<file path="config.mk">
export PLATFORM = ihp-sg13g2
export DESIGN_NAME = banco_registro_param
export DESIGN_NICKNAME = d
export VERILOG_FILES = /design/src/rtl/banco_pkg.sv /design/src/rtl/banco_clear_ctrl.sv /design/src/rtl/banco_registro_param.sv
export SDC_FILE = /design/constraint.sdc
export NUM_CORES = 1
export LEC_CHECK = 0
export ABC_AREA = 1
export BUFFER_PORTS_ARGS = -buffer_cell sg13g2_buf_2
export CAP_MARGIN = 5
export CORE_MARGIN = 24
export CORE_UTILIZATION = 55
export CTS_BUF_LIST = sg13g2_buf_4
export DETAILED_ROUTE_END_ITERATION = 10
export GPL_ROUTABILITY_DRIVEN = 0
export PLACE_DENSITY = 0.84
export SLEW_MARGIN = 20
export SYNTH_ARGS = -nofsm -noshare
export SYNTH_HDL_FRONTEND = slang
export SYNTH_SLANG_ARGS = --single-unit
</file>
<file path="constraint.sdc">
create_clock -name clk1 -period 2.4 [get_ports clk1]
set_input_delay 0.12 -clock clk1 [delete_from_list [all_inputs] [get_ports clk1]]
set_output_delay 0.12 -clock clk1 [all_outputs]
set_load 0.02 [all_outputs]
</file>
<file path="src/rtl/banco_pkg.sv">
// Shared types and helpers for the parametrised register bank.
package banco_pkg;

  typedef enum logic [0:0] {
    ST_IDLE  = 1'b0,
    ST_CLEAR = 1'b1
  } clr_state_t;

  // Bit offset of port 'port' inside a packed bus of 'width'-bit fields.
  function automatic int rd_slice_off(input int port, input int width);
    return port * width;
  endfunction

endpackage

</file>
<file path="src/rtl/banco_clear_ctrl.sv">
// Bulk-clear sequencer: walks every register once, drives busy/clr_done,
// and flags user writes that arrive while the clear owns the array.
module banco_clear_ctrl
  import banco_pkg::*;
#(
  parameter int ADDR_W = 3
) (
  input  logic              clk1,
  input  logic              rst1,
  input  logic              clr_start,
  input  logic              wr_req,
  output logic              busy,
  output logic              clr_done,
  output logic              wr_drop,
  output logic              clr_we,
  output logic [ADDR_W-1:0] clr_addr
);

  // Counter carries one spare bit so the terminal compare never sees a wrap.
  localparam logic [ADDR_W:0] CNT_LAST = {1'b0, {ADDR_W{1'b1}}};
  localparam logic [ADDR_W:0] CNT_ONE  = {{ADDR_W{1'b0}}, 1'b1};

  clr_state_t      state_q, state_d;
  logic [ADDR_W:0] cnt_q, cnt_d;
  logic            busy_q, busy_d;
  logic            done_q, done_d;
  logic            drop_q, drop_d;

  always_comb begin
    state_d = state_q;
    cnt_d   = cnt_q;
    busy_d  = busy_q;
    done_d  = 1'b0;
    drop_d  = wr_req && busy_q;
    case (state_q)
      ST_IDLE: begin
        if (clr_start) begin
          state_d = ST_CLEAR;
          cnt_d   = '0;
          busy_d  = 1'b1;
        end
      end
      ST_CLEAR: begin
        cnt_d = cnt_q + CNT_ONE;
        if (cnt_q == CNT_LAST) begin
          state_d = ST_IDLE;
          busy_d  = 1'b0;
          done_d  = 1'b1;
        end
      end
      default: begin
        state_d = ST_IDLE;
        busy_d  = 1'b0;
      end
    endcase
  end

  always_ff @(posedge clk1 or posedge rst1) begin
    if (rst1) begin
      state_q <= ST_IDLE;
      cnt_q   <= '0;
      busy_q  <= 1'b0;
      done_q  <= 1'b0;
      drop_q  <= 1'b0;
    end else begin
      state_q <= state_d;
      cnt_q   <= cnt_d;
      busy_q  <= busy_d;
      done_q  <= done_d;
      drop_q  <= drop_d;
    end
  end

  assign busy     = busy_q;
  assign clr_done = done_q;
  assign wr_drop  = drop_q;
  assign clr_we   = (state_q == ST_CLEAR);
  assign clr_addr = cnt_q[ADDR_W-1:0];

endmodule

</file>
<file path="src/rtl/banco_registro_param.sv">
// Multi-port register bank with combinational reads, optional write bypass,
// optional hardwired zero register and a sequenced bulk clear.
module banco_registro_param
  import banco_pkg::*;
#(
  parameter int DATA_W   = 4,
  parameter int ADDR_W   = 3,
  parameter int NUM_RD   = 2,
  parameter int BYPASS   = 1,
  parameter int ZERO_REG = 0
) (
  input  logic                     clk1,
  input  logic                     rst1,
  input  logic [NUM_RD*ADDR_W-1:0] addr_rd,
  output logic [NUM_RD*DATA_W-1:0] dat_rd,
  input  logic                     reg_write,
  input  logic [ADDR_W-1:0]        addr_w,
  input  logic [DATA_W-1:0]        dat_w,
  input  logic                     clr_start,
  output logic                     busy,
  output logic                     clr_done,
  output logic                     wr_drop
);

  localparam int DEPTH = 2 ** ADDR_W;

  logic [DATA_W-1:0] mem_q [DEPTH];
  logic [DATA_W-1:0] mem_d [DEPTH];
  logic              wr_req;
  logic              wr_ok;
  logic              clr_we;
  logic [ADDR_W-1:0] clr_addr;

  // Writes to a hardwired zero register vanish silently, so they never count as dropped.
  assign wr_req = reg_write && !((ZERO_REG != 0) && (addr_w == '0));
  assign wr_ok  = wr_req && !busy;

  banco_clear_ctrl #(
    .ADDR_W(ADDR_W)
  ) u_clear_ctrl (
    .clk1     (clk1),
    .rst1     (rst1),
    .clr_start(clr_start),
    .wr_req   (wr_req),
    .busy     (busy),
    .clr_done (clr_done),
    .wr_drop  (wr_drop),
    .clr_we   (clr_we),
    .clr_addr (clr_addr)
  );

  always_comb begin
    mem_d = mem_q;
    if (wr_ok) mem_d[addr_w] = dat_w;
    if (clr_we) mem_d[clr_addr] = '0;
  end

  always_ff @(posedge clk1 or posedge rst1) begin
    if (rst1) mem_q <= '{default: '0};
    else      mem_q <= mem_d;
  end

  for (genvar i = 0; i < NUM_RD; i++) begin : g_rd
    localparam int A_OFF = rd_slice_off(i, ADDR_W);
    localparam int D_OFF = rd_slice_off(i, DATA_W);

    logic [ADDR_W-1:0] raddr;
    logic [DATA_W-1:0] rdata;

    assign raddr = addr_rd[A_OFF +: ADDR_W];

    // Zero masking is applied last so it also overrides the bypass path.
    always_comb begin
      rdata = mem_q[raddr];
      if ((BYPASS != 0) && wr_ok && (addr_w == raddr)) rdata = dat_w;
      if ((ZERO_REG != 0) && (raddr == '0)) rdata = '0;
    end

    assign dat_rd[D_OFF +: DATA_W] = rdata;
  end

endmodule

</file>
======== Yosys cells after proc, flatten, opt, wreduce, memory -nomap -nowiden ========
Cells that the tools add are included.
operators by class
  $lt $le $gt $ge ......................... 6
  equality and inequality tests ........... 5
  mux-type cells .......................... 25
  multipliers ............................. 0
  divide/modulo/power cells ............... 0
  shift operators ......................... 0
  reductions and logical operators ........ 8
  add/sub/neg operators ................... 1
  bitwise gates (word level) .............. 7
operator list
  kind                   count
  $mux W32               2
  $mux W4                9
  $and A32 B32 Y32       1
  $bwmux W32             1
  $not A32 Y32           1
  $bmux W4 S3            2
  $demux W4 S3           2
  $ge A4 B4 Y1 const B   4
  $not A3 Y4             4
  $lt A4 B1 Y1 const B   2
  $pmux W4 S2            1
  $eq A3 B3 Y1           2
  $logic_and A1 B1 Y1    6
  $mux W1                6
  $add A4 B1 Y4 const B  1
  $eq A4 B3 Y1 const B   1
  $ne A2 B2 Y1 const B   2
  $pmux W1 S2            2
  $reduce_and A2 Y1      1
  $logic_not A1 Y1       1
  $not A1 Y1             1
storage, ports and cells
  logic and storage cells ................. 65
  latch bits .............................. 0
  output and inout bits ................... 11
  memories kept ........................... 0
  bits in writable memories ............... 0
  input port bits ......................... 17
  memory bits (read-only) ................. 0
  bits in registers ....................... 40

======== Longest topological paths before layout ========
Gate-level depths: netlist (run 1).
  depth after elaboration ................. 9
  gate-level depth with buffers ........... 7
  depth with buffers taken out ............ 7

======== Cells and area by module ========
Synthesis (run 1) repeated with hierarchy kept, for this count alone.
unflattened totals
  cells, all modules ...................... 409
  area, all modules ....................... 4,851.7 sq um
by module, submodules not included
  module                area an instance (sq um)  cells an instance  seq. area each (sq um)  instances
  banco_registro_param  4,194.9                   368                1,567.6                 1
  banco_clear_ctrl      656.8                     41                 391.9                   1

======== Worst setup path after synthesis (run 1) ========
Ideal clock, no wire load.
  path kind ............................... register to register
  start point ............................. register u_clear_ctrl.busy_q, in the netlist u_clear_ctrl.busy
  end point ............................... register mem_q[6] (netlist name)
  required time ........................... 2.271 ns
  path slack .............................. 1.529 ns
  clock period less this slack ............ 0.871 ns
  data arrival time ....................... 0.742 ns
  stages on the path, launching flop included .. 8
  buffers on the path ..................... 0
  setup time .............................. 0.129 ns
  path through ............................ dfrbpq_1 inv_4 nand2_2 nor2_2 nand3_1 inv_2 nor2_1 nor3_1
RTL lines
  what                    RTL line                    RTL
  start, declared         banco_clear_ctrl.sv:25      logic busy_q, busy_d;
  start signal, assigned  banco_clear_ctrl.sv:68      busy_q <= busy_d;
  end signal, assigned    banco_registro_param.sv:60  else mem_q <= mem_d;
  end, declared           banco_registro_param.sv:27  logic [DATA_W-1:0] mem_q [DEPTH];

======== Worst setup path after layout (run 1) ========
  start point ............................. register u_clear_ctrl.busy_q, in the netlist u_clear_ctrl.busy
  end point ............................... output port dat_rd[7]
between the ends
  cells in the longest elaborated chain, start to end .. 4
ends and longest elaborated chain
  what                 RTL line                    RTL
  $logic_not A1 Y1     banco_registro_param.sv:36  assign wr_ok = wr_req && !busy;
  $logic_and A1 B1 Y1  banco_registro_param.sv:36
  $logic_and A1 B1 Y1  banco_registro_param.sv:75  if ((BYPASS != 0) && wr_ok && (addr_w == raddr)) rdata = dat_w;
  $mux W4              banco_registro_param.sv:75
  end, declared        banco_registro_param.sv:15  output logic [NUM_RD*DATA_W-1:0] dat_rd,
No other way between the ends.

==> flow_results.org, run 1 <==
** Status
- Run status :: completed

** Critical path
- Crit path max fanout :: 5
- Required time of the worst setup path :: 2.28 ns
- The critical path ends at dat_rd[7].
- Worst R2R Setup Slack :: 1.32 ns
- The critical path is of the flip-flop to primary output type.
- Worst-path cell with the longest stage delay :: dfrbpq_1
- Measured in cells, the most critical reg-to-reg path has a length of 7.
- On the worst path, the slowest cell contributes a delay of 0.21 ns.
- Startpoint of the lowest-slack register-to-register path :: u_clear_ctrl.busy
- Capture instance of the worst register-to-register path :: mem_q[24]
- In this run the worst setup path begins at u_clear_ctrl.busy.
- Most frequent cell on the critical path :: nand2_1
- STA classifies the critical path endpoint as a primary output.
- Critical Path AT :: 1.19 ns
- The critical path goes through inv_4, nand2_2, nor2_1, nand2_1, inv_1, nand2_1, nand2_1, buf_2.
- Crit path launch type :: flip-flop

** STA
- Derived from the worst setup path, the maximum achievable clock frequency is 0.766 GHz.
- The clock period could shrink to 1.31 ns.
- The max-slew violation count was 0.
- In the final timing run, aggregate negative setup slack is 0 ns.
- Setup repair after global routing missed its margin :: no
- Final worst clock skew :: 0.00282 ns
- For the pin with the worst max-slew slack, the measured transition is 0.366 ns.
- Worst hold slack across all endpoints :: 0.0606 ns
- Max transition margin :: 0.854
- Share of the clock period used by the worst path after layout :: 0.544
- The max-fanout violation count is 0.
- Count of final hold-check violations :: 0
- Setup violations remaining at the end of the flow were counted as 0.

** GRT
- For this run the aggregate overflow at the end of global routing stands at 0.
- Maximum number of pins on one net before global-route repair :: 9
- Global routing Metal4 resource utilization :: 0.00351
- In this run the most used layer during global routing was Metal2.
- Wire length of the first global-routing pass :: 16,400 um
- Total Routing Usage GR :: 0.0743
- Metal2 layer usage reported by global route :: 0.170
- Metal3 GRT Util :: 0.128
- The via count of the first global-routing pass came to 2,746.
- The initial antenna violation count is 0.

** Placement
- In this run the tool buffered the top-level ports with 27 buffer cells.
- Detailed placer's ending HPWL :: 8250 um
- Cell count after placement :: 430

** Logic synthesis
- Among all cell types in the netlist, the one instantiated most often is nand2_1.
- Fraction of the yosys area taken by sequential cells :: 0.414
- Area share of the largest cell type after synthesis :: 0.414
- The synthesized-area fraction occupied by ao, oa, aoi and oai cells is 0.0107.
- Ranked by total cell area, the synthesized netlist is headed by dfrbpq_1 (41%), nand2_1 (13%), nor2_1 (12%).
- Top cell types by occurrence after synthesis :: nand2_1 (85), nor2_1 (79), nand3_1 (57)
- The most used flip-flop cell after synthesis is dfrbpq_1.
- Synthesis instantiated 19 different standard cells from the library.
- Count of warnings emitted by yosys :: 1
- Cell area after technology mapping :: 4730 um2
- Simple-Gate Fraction of Synth Area :: 0.467
- Post-Syn Instances :: 396
- XOR/XNOR share of the synthesized area :: 0.0184
- A synthesized cell averages 11.9 um2.
- Counting every net in the synthesized netlist gives 413.
- The largest total area in the synthesized netlist belongs to dfrbpq_1.
- After synthesis, the share of cell area in mux cells is 0.
- Main combinational cell family by area after synthesis :: simple AND/OR/NAND/NOR gates
- Number of synthesized register bits :: 40

** CTS
- Number of buffers created by CTS :: 9
- The H-tree generated during clock tree synthesis spans 3 levels.
- Counting every sink on the clock net gives 40.
- TritonCTS clock tree :: built
- In this run the post-CTS setup repair buffer count came out at 0.
- Buffers inserted to repair hold after CTS numbered 0.
- The clock passes through at most 2 buffers.
- Clock transition at the registers of the reported paths :: 0.04 ns
- CTS root buf :: buf_4
- At the later pin of the worst-skew pair, clock insertion delay measures 0.22 ns.
- Cells resized by post-CTS repair :: 0

** Drt
- Wire length per cell after detailed routing :: 23.5 um
- For this run, the detailed router's first-pass iteration total came to 4.
- First-iteration detailed-routing DRC count :: 142
- WL final :: 10,300 um
- Vias/cell :: 5.94
- Drt drc :: 0
- Number of vias in the routed layout :: 2,609
- Antenna violation net count after detailed routing :: 0

** Floorplanning
- For this design the top-level I/O count stands at 28.
- From left edge to right edge, the die measures 141 um.
- Starting density of the core :: 0.588
- Tapcell count :: 0
- Overall die area :: 19,800 um2
- Number of cell rows :: 23
- From bottom edge to top edge, the die measures 141 um.
- After floorplanning, the core was sized to cover 8050 um2.

** Run
- The tool flagged a number of max-cap violations equal to 0.

** Power
- Standby leakage power :: 197 nW
- IR analysis of the VDD net gives a maximum drop of 5.26 mV.
- PwrDens :: 457 nW/um2

** Finish
- In the final layout, the share of cells above drive strength 1 is 0.112.
- P&R area growth vs syn :: 9.01%
- The repair_antennas step left the layout with diodes totalling 0.
- In the final design database the tool counted 458 nets.
- Cell Count, Final, Fillers Out :: 439

** Hold path
- Beginning of the worst hold path :: reg_write
- In this run the worst hold path is classified as primary input to flip-flop.
-- metrics by stage --
| stage | utilization | setup slack [ns] | instance area [um2] | total power, mW |
|---|---|---|---|---|
| floorplan | - | 1.38 | 4730 | 1.84 |
| global placement | 0.624 | 1.33 | 5030 | 2.05 |
| detailed placement | 0.624 | 1.27 | 5030 | 2.07 |
| CTS | 0.640 | 1.10 | 5160 | 2.36 |
| global route | 0.640 | 0.982 | 5160 | 2.51 |
| finish | 0.640 | 1.09 | 5160 | 2.36 |
-- cell families (layout without fill, tap and decap cells) --
group                  count (synthesis)  in the layout
AND/OR/NAND/NOR                      275            275
buffers and inverters                 70            113
flip-flops                            40             40
XOR/XNOR                               6              6
AO/OA/AOI/OAI                          5              5
-- worst min-delay path by stage --
| stage | to | slack (ns) | cells after the start |
|---|---|---|---|
| 5_1_grt | u_clear_ctrl.cnt_q[2] | 0.05 | 2 |
| 3_5_place_dp | u_clear_ctrl.clr_done | 0.29 | 1 |
| 4_1_cts | u_clear_ctrl.wr_drop | 0.05 | 3 |
| 3_3_place_gp | u_clear_ctrl.clr_done | 0.28 | 1 |
| 2_1_floorplan | u_clear_ctrl.wr_drop | 0.20 | 2 |
| 6_report | u_clear_ctrl.wr_drop | 0.06 | 3 |
-- per-layer routing --
metal	vias to the layer above	routed length, um	part of all wire
Metal2	1175	4870	0.47
Metal4	3	470	0.046
Metal1	1359	-	-
Metal5	-	27	0.0026
Metal3	72	4930	0.48
-- sequential cells by signal (all words and copies together) (netlist names) --
name	count
mem_q	32
u_clear_ctrl.cnt_q	4
u_clear_ctrl.busy	1
u_clear_ctrl.clr_done	1
u_clear_ctrl.clr_we	1
u_clear_ctrl.wr_drop	1
-- area by class of cell --
class	instances	area, um2
Sequential cell	40	1960
Multi-Input combinational cell	286	2350
Fill cell	454	2900
Timing Repair Buffer	46	383
Clock buffer	9	131
Inverter	58	336
-- report_power, final --
part	total, mW	internal (mW)	switching, mW
Sequential	1.41	1.29	0.124
Combinational	0.662	0.239	0.423
Clock	0.281	0.137	0.143
-- critical path, delay by kind of cell, from the launching register on --
kind,cells,cell delay (ns)
simple gates,5,0.47
buf+inv,3,0.28
flops,1,0.21
-- cell usage in the layout, fill, tap and decap left out, drive strengths merged --
cell type	count
nand2b	4
xor2	6
nand3	57
inv	58
nor2	80
nand2	86
a21oi	2
dfrbpq	40
a221oi	1
o21ai	2
buf	55
nor3	38
nor2b	10
No activity file was read; power rests on OpenSTA's default activity.
==> inputs of run 2 (changes only) <==
--- a/config.mk
+++ b/config.mk
@@ -5,7 +5,7 @@
 export SDC_FILE = /design/constraint.sdc
 export NUM_CORES = 1
 export LEC_CHECK = 0
-export ABC_AREA = 1
+export ABC_AREA = 0
 export BUFFER_PORTS_ARGS = -buffer_cell sg13g2_buf_2
 export CAP_MARGIN = 5
 export CORE_MARGIN = 24
@@ -13,7 +13,7 @@
 export CTS_BUF_LIST = sg13g2_buf_4
 export DETAILED_ROUTE_END_ITERATION = 10
 export GPL_ROUTABILITY_DRIVEN = 0
-export PLACE_DENSITY = 0.84
+export PLACE_DENSITY = 0.88
 export SLEW_MARGIN = 20
 export SYNTH_ARGS = -nofsm -noshare
 export SYNTH_HDL_FRONTEND = slang
==> constraint.sdc (replaced) <==
create_clock -name clk1 -period 1.15 [get_ports clk1]
set_input_delay 0.0575 -clock clk1 [delete_from_list [all_inputs] [get_ports clk1]]
set_output_delay 0.0575 -clock clk1 [all_outputs]
set_load 0.02 [all_outputs]
==> flow_results.org, run 2 <==
** CTS
- The number of buffers added by the clock tree synthesis step came to 9 (unchanged).
- CTS root buf :: buf_4
- The clock edge transition at the registers on the reported setup and hold paths came to 0.04 ns (about the same).
- TritonCTS built the clock tree.
- The count of H-tree levels built during CTS was 3 (unchanged).
- The number of sinks handled by clock tree synthesis came to 40 (unchanged).
- The maximum buffer depth of the clock tree came to 2 (unchanged).
- Number of hold-repair buffers added at the cts stage :: 0 (unchanged)
- Clock latency reported for the late side of the worst-skew pair :: 0.22 ns (about the same)

** Finish
- Area used by sequential logic in the layout :: 1970 um2 (+0.37%)
- The number of nets in the layout was 299 (-35%).
- P&R area growth vs syn :: 8.71%
- The share of final-layout standard cells stronger than drive strength 1 came to 0.193 (+0.0812).
- Register bank with the most flops :: mem_q
- Filler Cell Count :: 397 (-13%)
- In the final layout, the registers with the most flip-flops are mem_q x32, u_clear_ctrl.cnt_q x4.
- The top cell types in the final layout, fill and taps aside, are dfrbpq_1 (36), buf_2 (32), a21oi_1 (24).
- The total area of multi-input combinational cells was 2280 um2 (-2.9%).
- Commonest non-fill, non-tap cell in the layout :: dfrbpq_1
- The number of flip-flops under the largest register name is 32 (unchanged).
- Number of diodes :: 0 (unchanged)

** Drt
- WL final :: 8380 um (-19%)
- The detailed-routed wire length on Metal4 was 559 um (+19%).
- The mean number of vias per cell is 6.84 (+15%).
- The average wire length per cell after detail routing is 29.9 um (+28%).
- Sum of routed wire segments on Metal2 :: 4330 um (-11%)
- DR WL Metal3 :: 3490 um (-29%)
- The number of DRC markers in iteration 0 was 108 (-24%).
- The count of vias placed by the detailed router is 1,915 (-27%).
- Drt drc :: 0 (unchanged)
- The number of nets with antenna violations after detailed routing was 0 (unchanged).
- DR pass1 iterations :: 4 (unchanged)

** Power
- Sequential share of power :: 0.588 (-0.012)
- Max VDD drop :: 7.93 mV (+51%)
- Internal Dissipation :: 3.82 mW (+130%)
- The switching component of the power came to 1.30 mW (+88%).
- The static leakage power was 210 nW (+6.2%).
- The power per standard cell area was 1050 nW/um2 (+130%).
- The switching fraction of total power was 0.253 (-0.0394).
- The power share of the combinational group was 0.300 (+0.019).
- Clock share of power :: 0.112 (-0.007)

** GRT
- The combined global-route utilization of all metal layers was 0.0616 (-0.0128).
- Grt total ovfl :: 0 (unchanged)
- Maximum number of pins on one net before global-route repair :: 9 (unchanged)
- Wire length of the first global-routing pass :: 12,900 um (-21%)
- The via count of the first global-routing pass is 1,822 (-34%).
- Initial antenna violation count :: 0 (unchanged)

** Hold path
- Beginning of the worst hold path :: dat_w[2]
- Min-Delay Path Class :: primary input to flip-flop
- The worst hold path terminates at mem_q[30].
- Worst hold path stage count :: 3 (unchanged)

** Logic synthesis
- Area share of the largest cell type after synthesis :: 0.438 (+0.0235)
- Most common cell in the netlist :: dfrbpq_1
- The largest total area in the synthesized netlist belongs to dfrbpq_1.
- Area contributors post-synth :: dfrbpq_1 (44%), mux4_1 (14%), mux2_1 (8.1%)
- The distinct cell type count after synthesis was 27 (+8).
- Synthesized netlist net count :: 250 (-39%)
- Fraction of the yosys area taken by sequential cells :: 0.438 (+0.0235)
- The number of warnings reported in the yosys synthesis log was 1 (unchanged).
- Number of synthesized register bits :: 40 (unchanged)
- The cell count after synthesis was 233 (-41%).
- Counting instances in the post-synthesis netlist gives the leading cell types as dfrbpq_1 (40), a21oi_1 (24), mux2_1 (20).
- Syn Area/Cell :: 19.2 um2 (+61%)
- The combined area of all synthesized cells was 4480 um2 (-5.4%).
- In the synthesized netlist the dominant register cell turns out to be dfrbpq_1.

** STA
- Worst hold slack across all endpoints :: 0.0374 ns (-0.0232 ns)
- Count of final setup violators :: 0 (unchanged)
- The max-fanout violation count was 0 (unchanged).
- Tightest Pin Transition :: 0.279 ns (-0.0866 ns)
- Of the available clock period, the critical path in the final layout requires 0.928.
- The max-slew violation count was 0 (unchanged).
- Setup repair after global routing missed its margin :: no
- The summed negative setup slack over all endpoints came to 0 ns (unchanged).
- After layout, the minimum clock period comes to 1.07 ns.
- The final-report hold violation count came to 0 (unchanged).
- Upper clock frequency limit :: 0.937 GHz
- Final worst clock skew :: 0.00477 ns (+0.00195 ns)
- The worst max-slew margin expressed relative to the limit came to 0.889 (+0.0345).

** Status
- The run finished with clean final reports.

** Critical path
- The data required time of the critical path came to 1.26 ns (-1.02 ns).
- Worst R2R Setup Slack :: 0.08 ns (-1.24 ns)
- Critical Path AT :: 1.18 ns (about the same)
- The maximum net fanout on the critical path was 5 (unchanged).
- Depth of the worst register-to-register path :: 5 (-2)
- Startpoint of the lowest-slack register-to-register path :: u_clear_ctrl.busy
- Capture instance of the worst register-to-register path :: mem_q[15]
- Type of the worst setup path :: flip-flop to flip-flop
- The worst setup path is captured at a flip-flop.
- Crit path launch type :: flip-flop

** Floorplanning
- Tapcell count :: 0 (unchanged)
- Core area :: 7800 um2 (-3.1%)
- The die extent in x is 138 um (-1.8%).
- Y dimension of the die :: 138 um (-1.8%)
- Number of cell rows :: 23 (unchanged)
- The number of I/O pins came to 28 (unchanged).
- Starting density of the core :: 0.574 (-0.0137)
- Overall die area :: 19,100 um2 (-3.6%)

** Placement
- The count of buffers inserted at the top-level ports is 27 (unchanged).
- Detailed placer's ending HPWL :: 6800 um (-17%)

** Run
- Max-capacitance violation count :: 0 (unchanged)
==> run 2: cell count changes in the layout (fill, tap and decap cells not counted), sizes merged, moves of 22 or more <==
cell,before,now
nor2,80,15
nand2,86,16
nand3,57,9
a21oi,2,24
inv,58,4
nor3,38,7
==> run 2: area by class of cell <==
cell class                 count  area share
multi-input combinational    174       0.469
sequential                    40       0.404
inverter                       4     0.00447
clock buffer                   9      0.0268
timing repair buffer          53      0.0958
==> run 2: what timing repair did <==
item                       CTS  global route
gates cloned                 0             0
resized for setup            2             5
pin swaps                    0             0
setup buffers                0             4
setup endpoints to repair    8             8
==> run 2: per-layer routing <==
layer / up-vias / track usage / share of wire
Metal2: 866 / 0.162 / 0.52
Metal4: 0 / 0 / 0.067
Metal5: - / 0 / 0
Metal1: 970 / - / -
Metal3: 79 / 0.0926 / 0.42
==> run 2: through the flow <==
| stage | cells | utilization | total power [mW] | worst slack (ns) | cell area (um2) |
|---|---|---|---|---|---|
| final | 280 | 0.624 | 5.12 | 0.0829 | 4870 |
| after global routing | 280 | 0.624 | 5.39 | 0.00122 | 4870 |
| after CTS | 276 | 0.619 | 5.11 | 0.0398 | 4830 |
| after detailed placement | 267 | 0.601 | 4.53 | 0.101 | 4690 |
| after global placement | 267 | 0.601 | 4.44 | 0.148 | 4690 |
| after floorplan | 233 | - | 4.05 | 0.130 | 4480 |
==> run 2: kinds of logic after synthesis <==
| logic type | synth area share |
|---|---|
| and+or+nand+nor | 0.188 |
| DFF | 0.438 |
| AOI/OAI and AO/OA | 0.0770 |
| muxes | 0.217 |
| buffers and inverters | 0.0543 |
| xor gates and xnor gates | 0.0259 |
==> run 2: worst max-delay path, cell delays in order, from the launching register on <==
cell	delay [ns]
dfrbpq_2	0.21
buf_1	0.08
nor3_2	0.11
nand3_1	0.26
mux2_1	0.20
and2_1	0.09
==> run 2: power by group through the flow <==
stage / clock network (mW) / logic [mW] / registers, mW
after global placement: 0 / 1.45 / 3.00
after global routing: 0.638 / 1.69 / 3.07
final: 0.575 / 1.54 / 3.01
after detailed placement: 0 / 1.50 / 3.04
after CTS: 0.586 / 1.51 / 3.02
after floorplan: 0 / 1.13 / 2.91
==> run 2: worst max-delay path by stage <==
stage / endpoint / cells past startpoint / from
6_report: mem_q[15] / 5 / u_clear_ctrl.busy
5_1_grt: dat_rd[5] / 5 / mem_q[9]
2_1_floorplan: mem_q[0] / 5 / u_clear_ctrl.busy
4_1_cts: dat_rd[1] / 6 / u_clear_ctrl.busy
3_3_place_gp: mem_q[10] / 4 / u_clear_ctrl.busy
3_5_place_dp: mem_q[14] / 4 / u_clear_ctrl.busy
==> inputs of run 3 (changes only) <==
--- a/config.mk
+++ b/config.mk
@@ -5,7 +5,7 @@
 export SDC_FILE = /design/constraint.sdc
 export NUM_CORES = 1
 export LEC_CHECK = 0
-export ABC_AREA = 0
+export ABC_AREA = 1
 export BUFFER_PORTS_ARGS = -buffer_cell sg13g2_buf_2
 export CAP_MARGIN = 5
 export CORE_MARGIN = 24
@@ -13,7 +13,8 @@
 export CTS_BUF_LIST = sg13g2_buf_4
 export DETAILED_ROUTE_END_ITERATION = 10
 export GPL_ROUTABILITY_DRIVEN = 0
-export PLACE_DENSITY = 0.88
+export PLACE_DENSITY = 0.87
+export SKIP_CTS_REPAIR_TIMING = 1
 export SLEW_MARGIN = 20
 export SYNTH_ARGS = -nofsm -noshare
 export SYNTH_HDL_FRONTEND = slang
==> flow_results.org, run 3 (same netlist as run 1, synthesis figures left out) <==
** Status
- Run status :: completed

** CTS
- Clock tree synthesis selected as its root buffer the cell buf_4.
- Clock transition at the registers of the reported paths :: 0.04 ns (about the same)
- The count of H-tree levels built during CTS came to 3 (unchanged).
- TritonCTS clock tree :: built
- Clock latency reported for the late side of the worst-skew pair :: 0.22 ns (about the same)
- Deepest clock path buffer count :: 2 (unchanged)
- CTS Sinks :: 40 (unchanged)
- The number of buffers added by the clock tree synthesis step is 9 (unchanged).

** Drt
- WL final :: 10,000 um (+19%)
- The number of nets with antenna violations after detailed routing was 0 (unchanged).
- Drt drc :: 0 (unchanged)
- Vias/cell :: 5.85 (-14%)
- First-iteration detailed-routing DRC count :: 220 (+100%)
- Number of vias in the routed layout :: 2,661 (+39%)
- Wire length per cell after detailed routing :: 22.0 um (-26%)
- The number of iterations in the first detailed-routing pass came to 4 (unchanged).

** STA
- Setup repair after global routing missed its margin :: yes
- The max-fanout violation count is 0 (unchanged).
- The count of final setup violators was 0 (unchanged).
- Count of final hold-check violations :: 0 (unchanged)
- The maximum operating frequency is 0.929 GHz (-0.92%).
- Worst Slack Setup Final :: 0.0730 ns (-0.00986 ns)
- Final worst clock skew :: 0.00615 ns (+0.00139 ns)
- The summed negative setup slack over all endpoints came to 0 ns (unchanged).
- Tightest Pin Transition :: 0.274 ns (-0.00471 ns)
- The tightest hold margin was 0.0391 ns (+0.00175 ns).
- Max transition margin :: 0.891 (+0.00188)
- The max-slew violation count came to 0 (unchanged).
- The time the final worst path needs with I/O delays and setup was 1.08 ns (+0.00986 ns).
- Share of the clock period used by the worst path after layout :: 0.937 (+0.00857)

** Run
- Max-capacitance violation count :: 0 (unchanged)

** Finish
- Filler Cell Count :: 450 (+13%)
- P&R area growth vs syn :: 13.3%
- Share of final-layout standard cells stronger than drive strength 1 :: 0.136 (-0.0566)
- The library cell used most frequently in the layout, excluding fill and tap cells, is nand2_1.
- Counting flops per register, the top entry is mem_q.
- The largest registers in the layout are mem_q x32, u_clear_ctrl.cnt_q x4.
- Commonest cells after routing, fill and taps aside :: nand2_1 (81), nor2_1 (77), nand3_1 (57)
- Largest register FFs :: 32 (unchanged)
- Number of diodes :: 0 (unchanged)
- The number of nets in the layout came to 474 (+59%).

** Placement
- Count of input and output buffers :: 27 (unchanged)
- The HPWL reported at the end of detailed placement came to 8060 um (+18%).
- The worst slack after detailed placement came to 0.129 ns (+0.0284 ns).

** Critical path
- The worst setup path is of the flip-flop to primary output kind.
- Worst Setup End Kind :: primary output
- The worst setup path is launched from a flip-flop.
- Required time of the worst setup path :: 1.09 ns (-0.17 ns)
- Critical Path AT :: 1.02 ns (-0.16 ns)
- Crit path max fanout :: 5 (unchanged)

** Power
- Max VDD drop :: 11.9 mV (+50%)
- Standby leakage power :: 188 nW (-10%)
- PwrDens :: 925 nW/um2 (-12%)

** GRT
- Maximum number of pins on one net before global-route repair :: 9 (unchanged)
- Total Routing Usage GR :: 0.0705 (+0.00895)
- Grt total ovfl :: 0 (unchanged)
- The global-route wire length before repair was 15,800 um (+22%).
- The via count of the first global-routing pass is 2,598 (+43%).
- Initial antenna violation count :: 0 (unchanged)

** Floorplanning
- Starting density of the core :: 0.588 (+0.0137)
- I/O pin total :: 28 (unchanged)
- The vertical extent of the die is 141 um (+1.8%).
- The number of tap instances is 0 (unchanged).
- Chip width :: 141 um (+1.8%)
- The number of placement rows was 23 (unchanged).
- Core area :: 8050 um2 (+3.2%)
- The overall die area came to 19,800 um2 (+3.7%).

** Hold path
- Min-Delay Path Class :: primary input to flip-flop
[run 3: cell types whose count changed in the layout (fill, tap and decap cells not counted), sizes merged, moves of 16 or more]
cell,before,now
inv,4,58
nor2,15,80
nor3,7,38
mux4,16,0
nand3,9,57
a21oi,24,2
nand2,16,86
and2,17,0
mux2,20,0
[run 3: worst paths after layout]
check | from | end | slack (ns) | cells past startpoint
max | u_clear_ctrl.busy | dat_rd[3] | 0.07 | 8
min | dat_w[1] | mem_q[9] | 0.04 | 3
max reg2reg | u_clear_ctrl.busy | mem_q[23] | 0.15 | 8
min reg2reg | u_clear_ctrl.busy | u_clear_ctrl.wr_drop | 0.29 | 2
max in group asynchronous | rst1 | u_clear_ctrl.clr_done | 0.64 | 4
min in group asynchronous | rst1 | mem_q[0] | 0.28 | 3
[run 3: area by class of cell]
type / instances / area, um2 / share of cell area
Clock buffer: 9 / 131 / 0.0244
Inverter: 58 / 343 / 0.0640
Sequential cell: 40 / 1960 / 0.366
Multi-Input combinational cell: 286 / 2370 / 0.442
Timing Repair Buffer: 62 / 553 / 0.103
[run 3: through the flow]
step / cell area, um2 / cells / total power, mW / util
6_report: 5360 / 455 / 4.96 / 0.665
5_1_grt: 5360 / 455 / 5.25 / 0.665
3_3_place_gp: 5110 / 439 / 4.27 / 0.635
3_5_place_dp: 5110 / 439 / 4.32 / 0.635
2_1_floorplan: 4730 / 396 / 3.84 / -
4_1_cts: 5240 / 448 / 4.90 / 0.651
[run 3: power breakdown]
group	internal (mW)	total (mW)	switching, mW
Combinational	0.545	1.43	0.883
Clock	0.287	0.585	0.298
Sequential	2.70	2.95	0.248
[run 3: worst max-delay path, stage by stage, from the launching register on]
cell and delay [ns]:
dfrbpq_2 0.20, inv_4 0.03, nand2_2 0.09, nor2_2 0.11, nand2_2 0.12, inv_4 0.05
nand2_1 0.05, nand2_1 0.05, buf_2 0.10
[run 3: layer usage]
layer   global-route usage  wire, um  up-vias
Metal3               0.124      4770       61
Metal1                   -         -     1389
Metal2               0.162      4840     1207
Metal4                   0       354        4
Metal5                   0        51        -
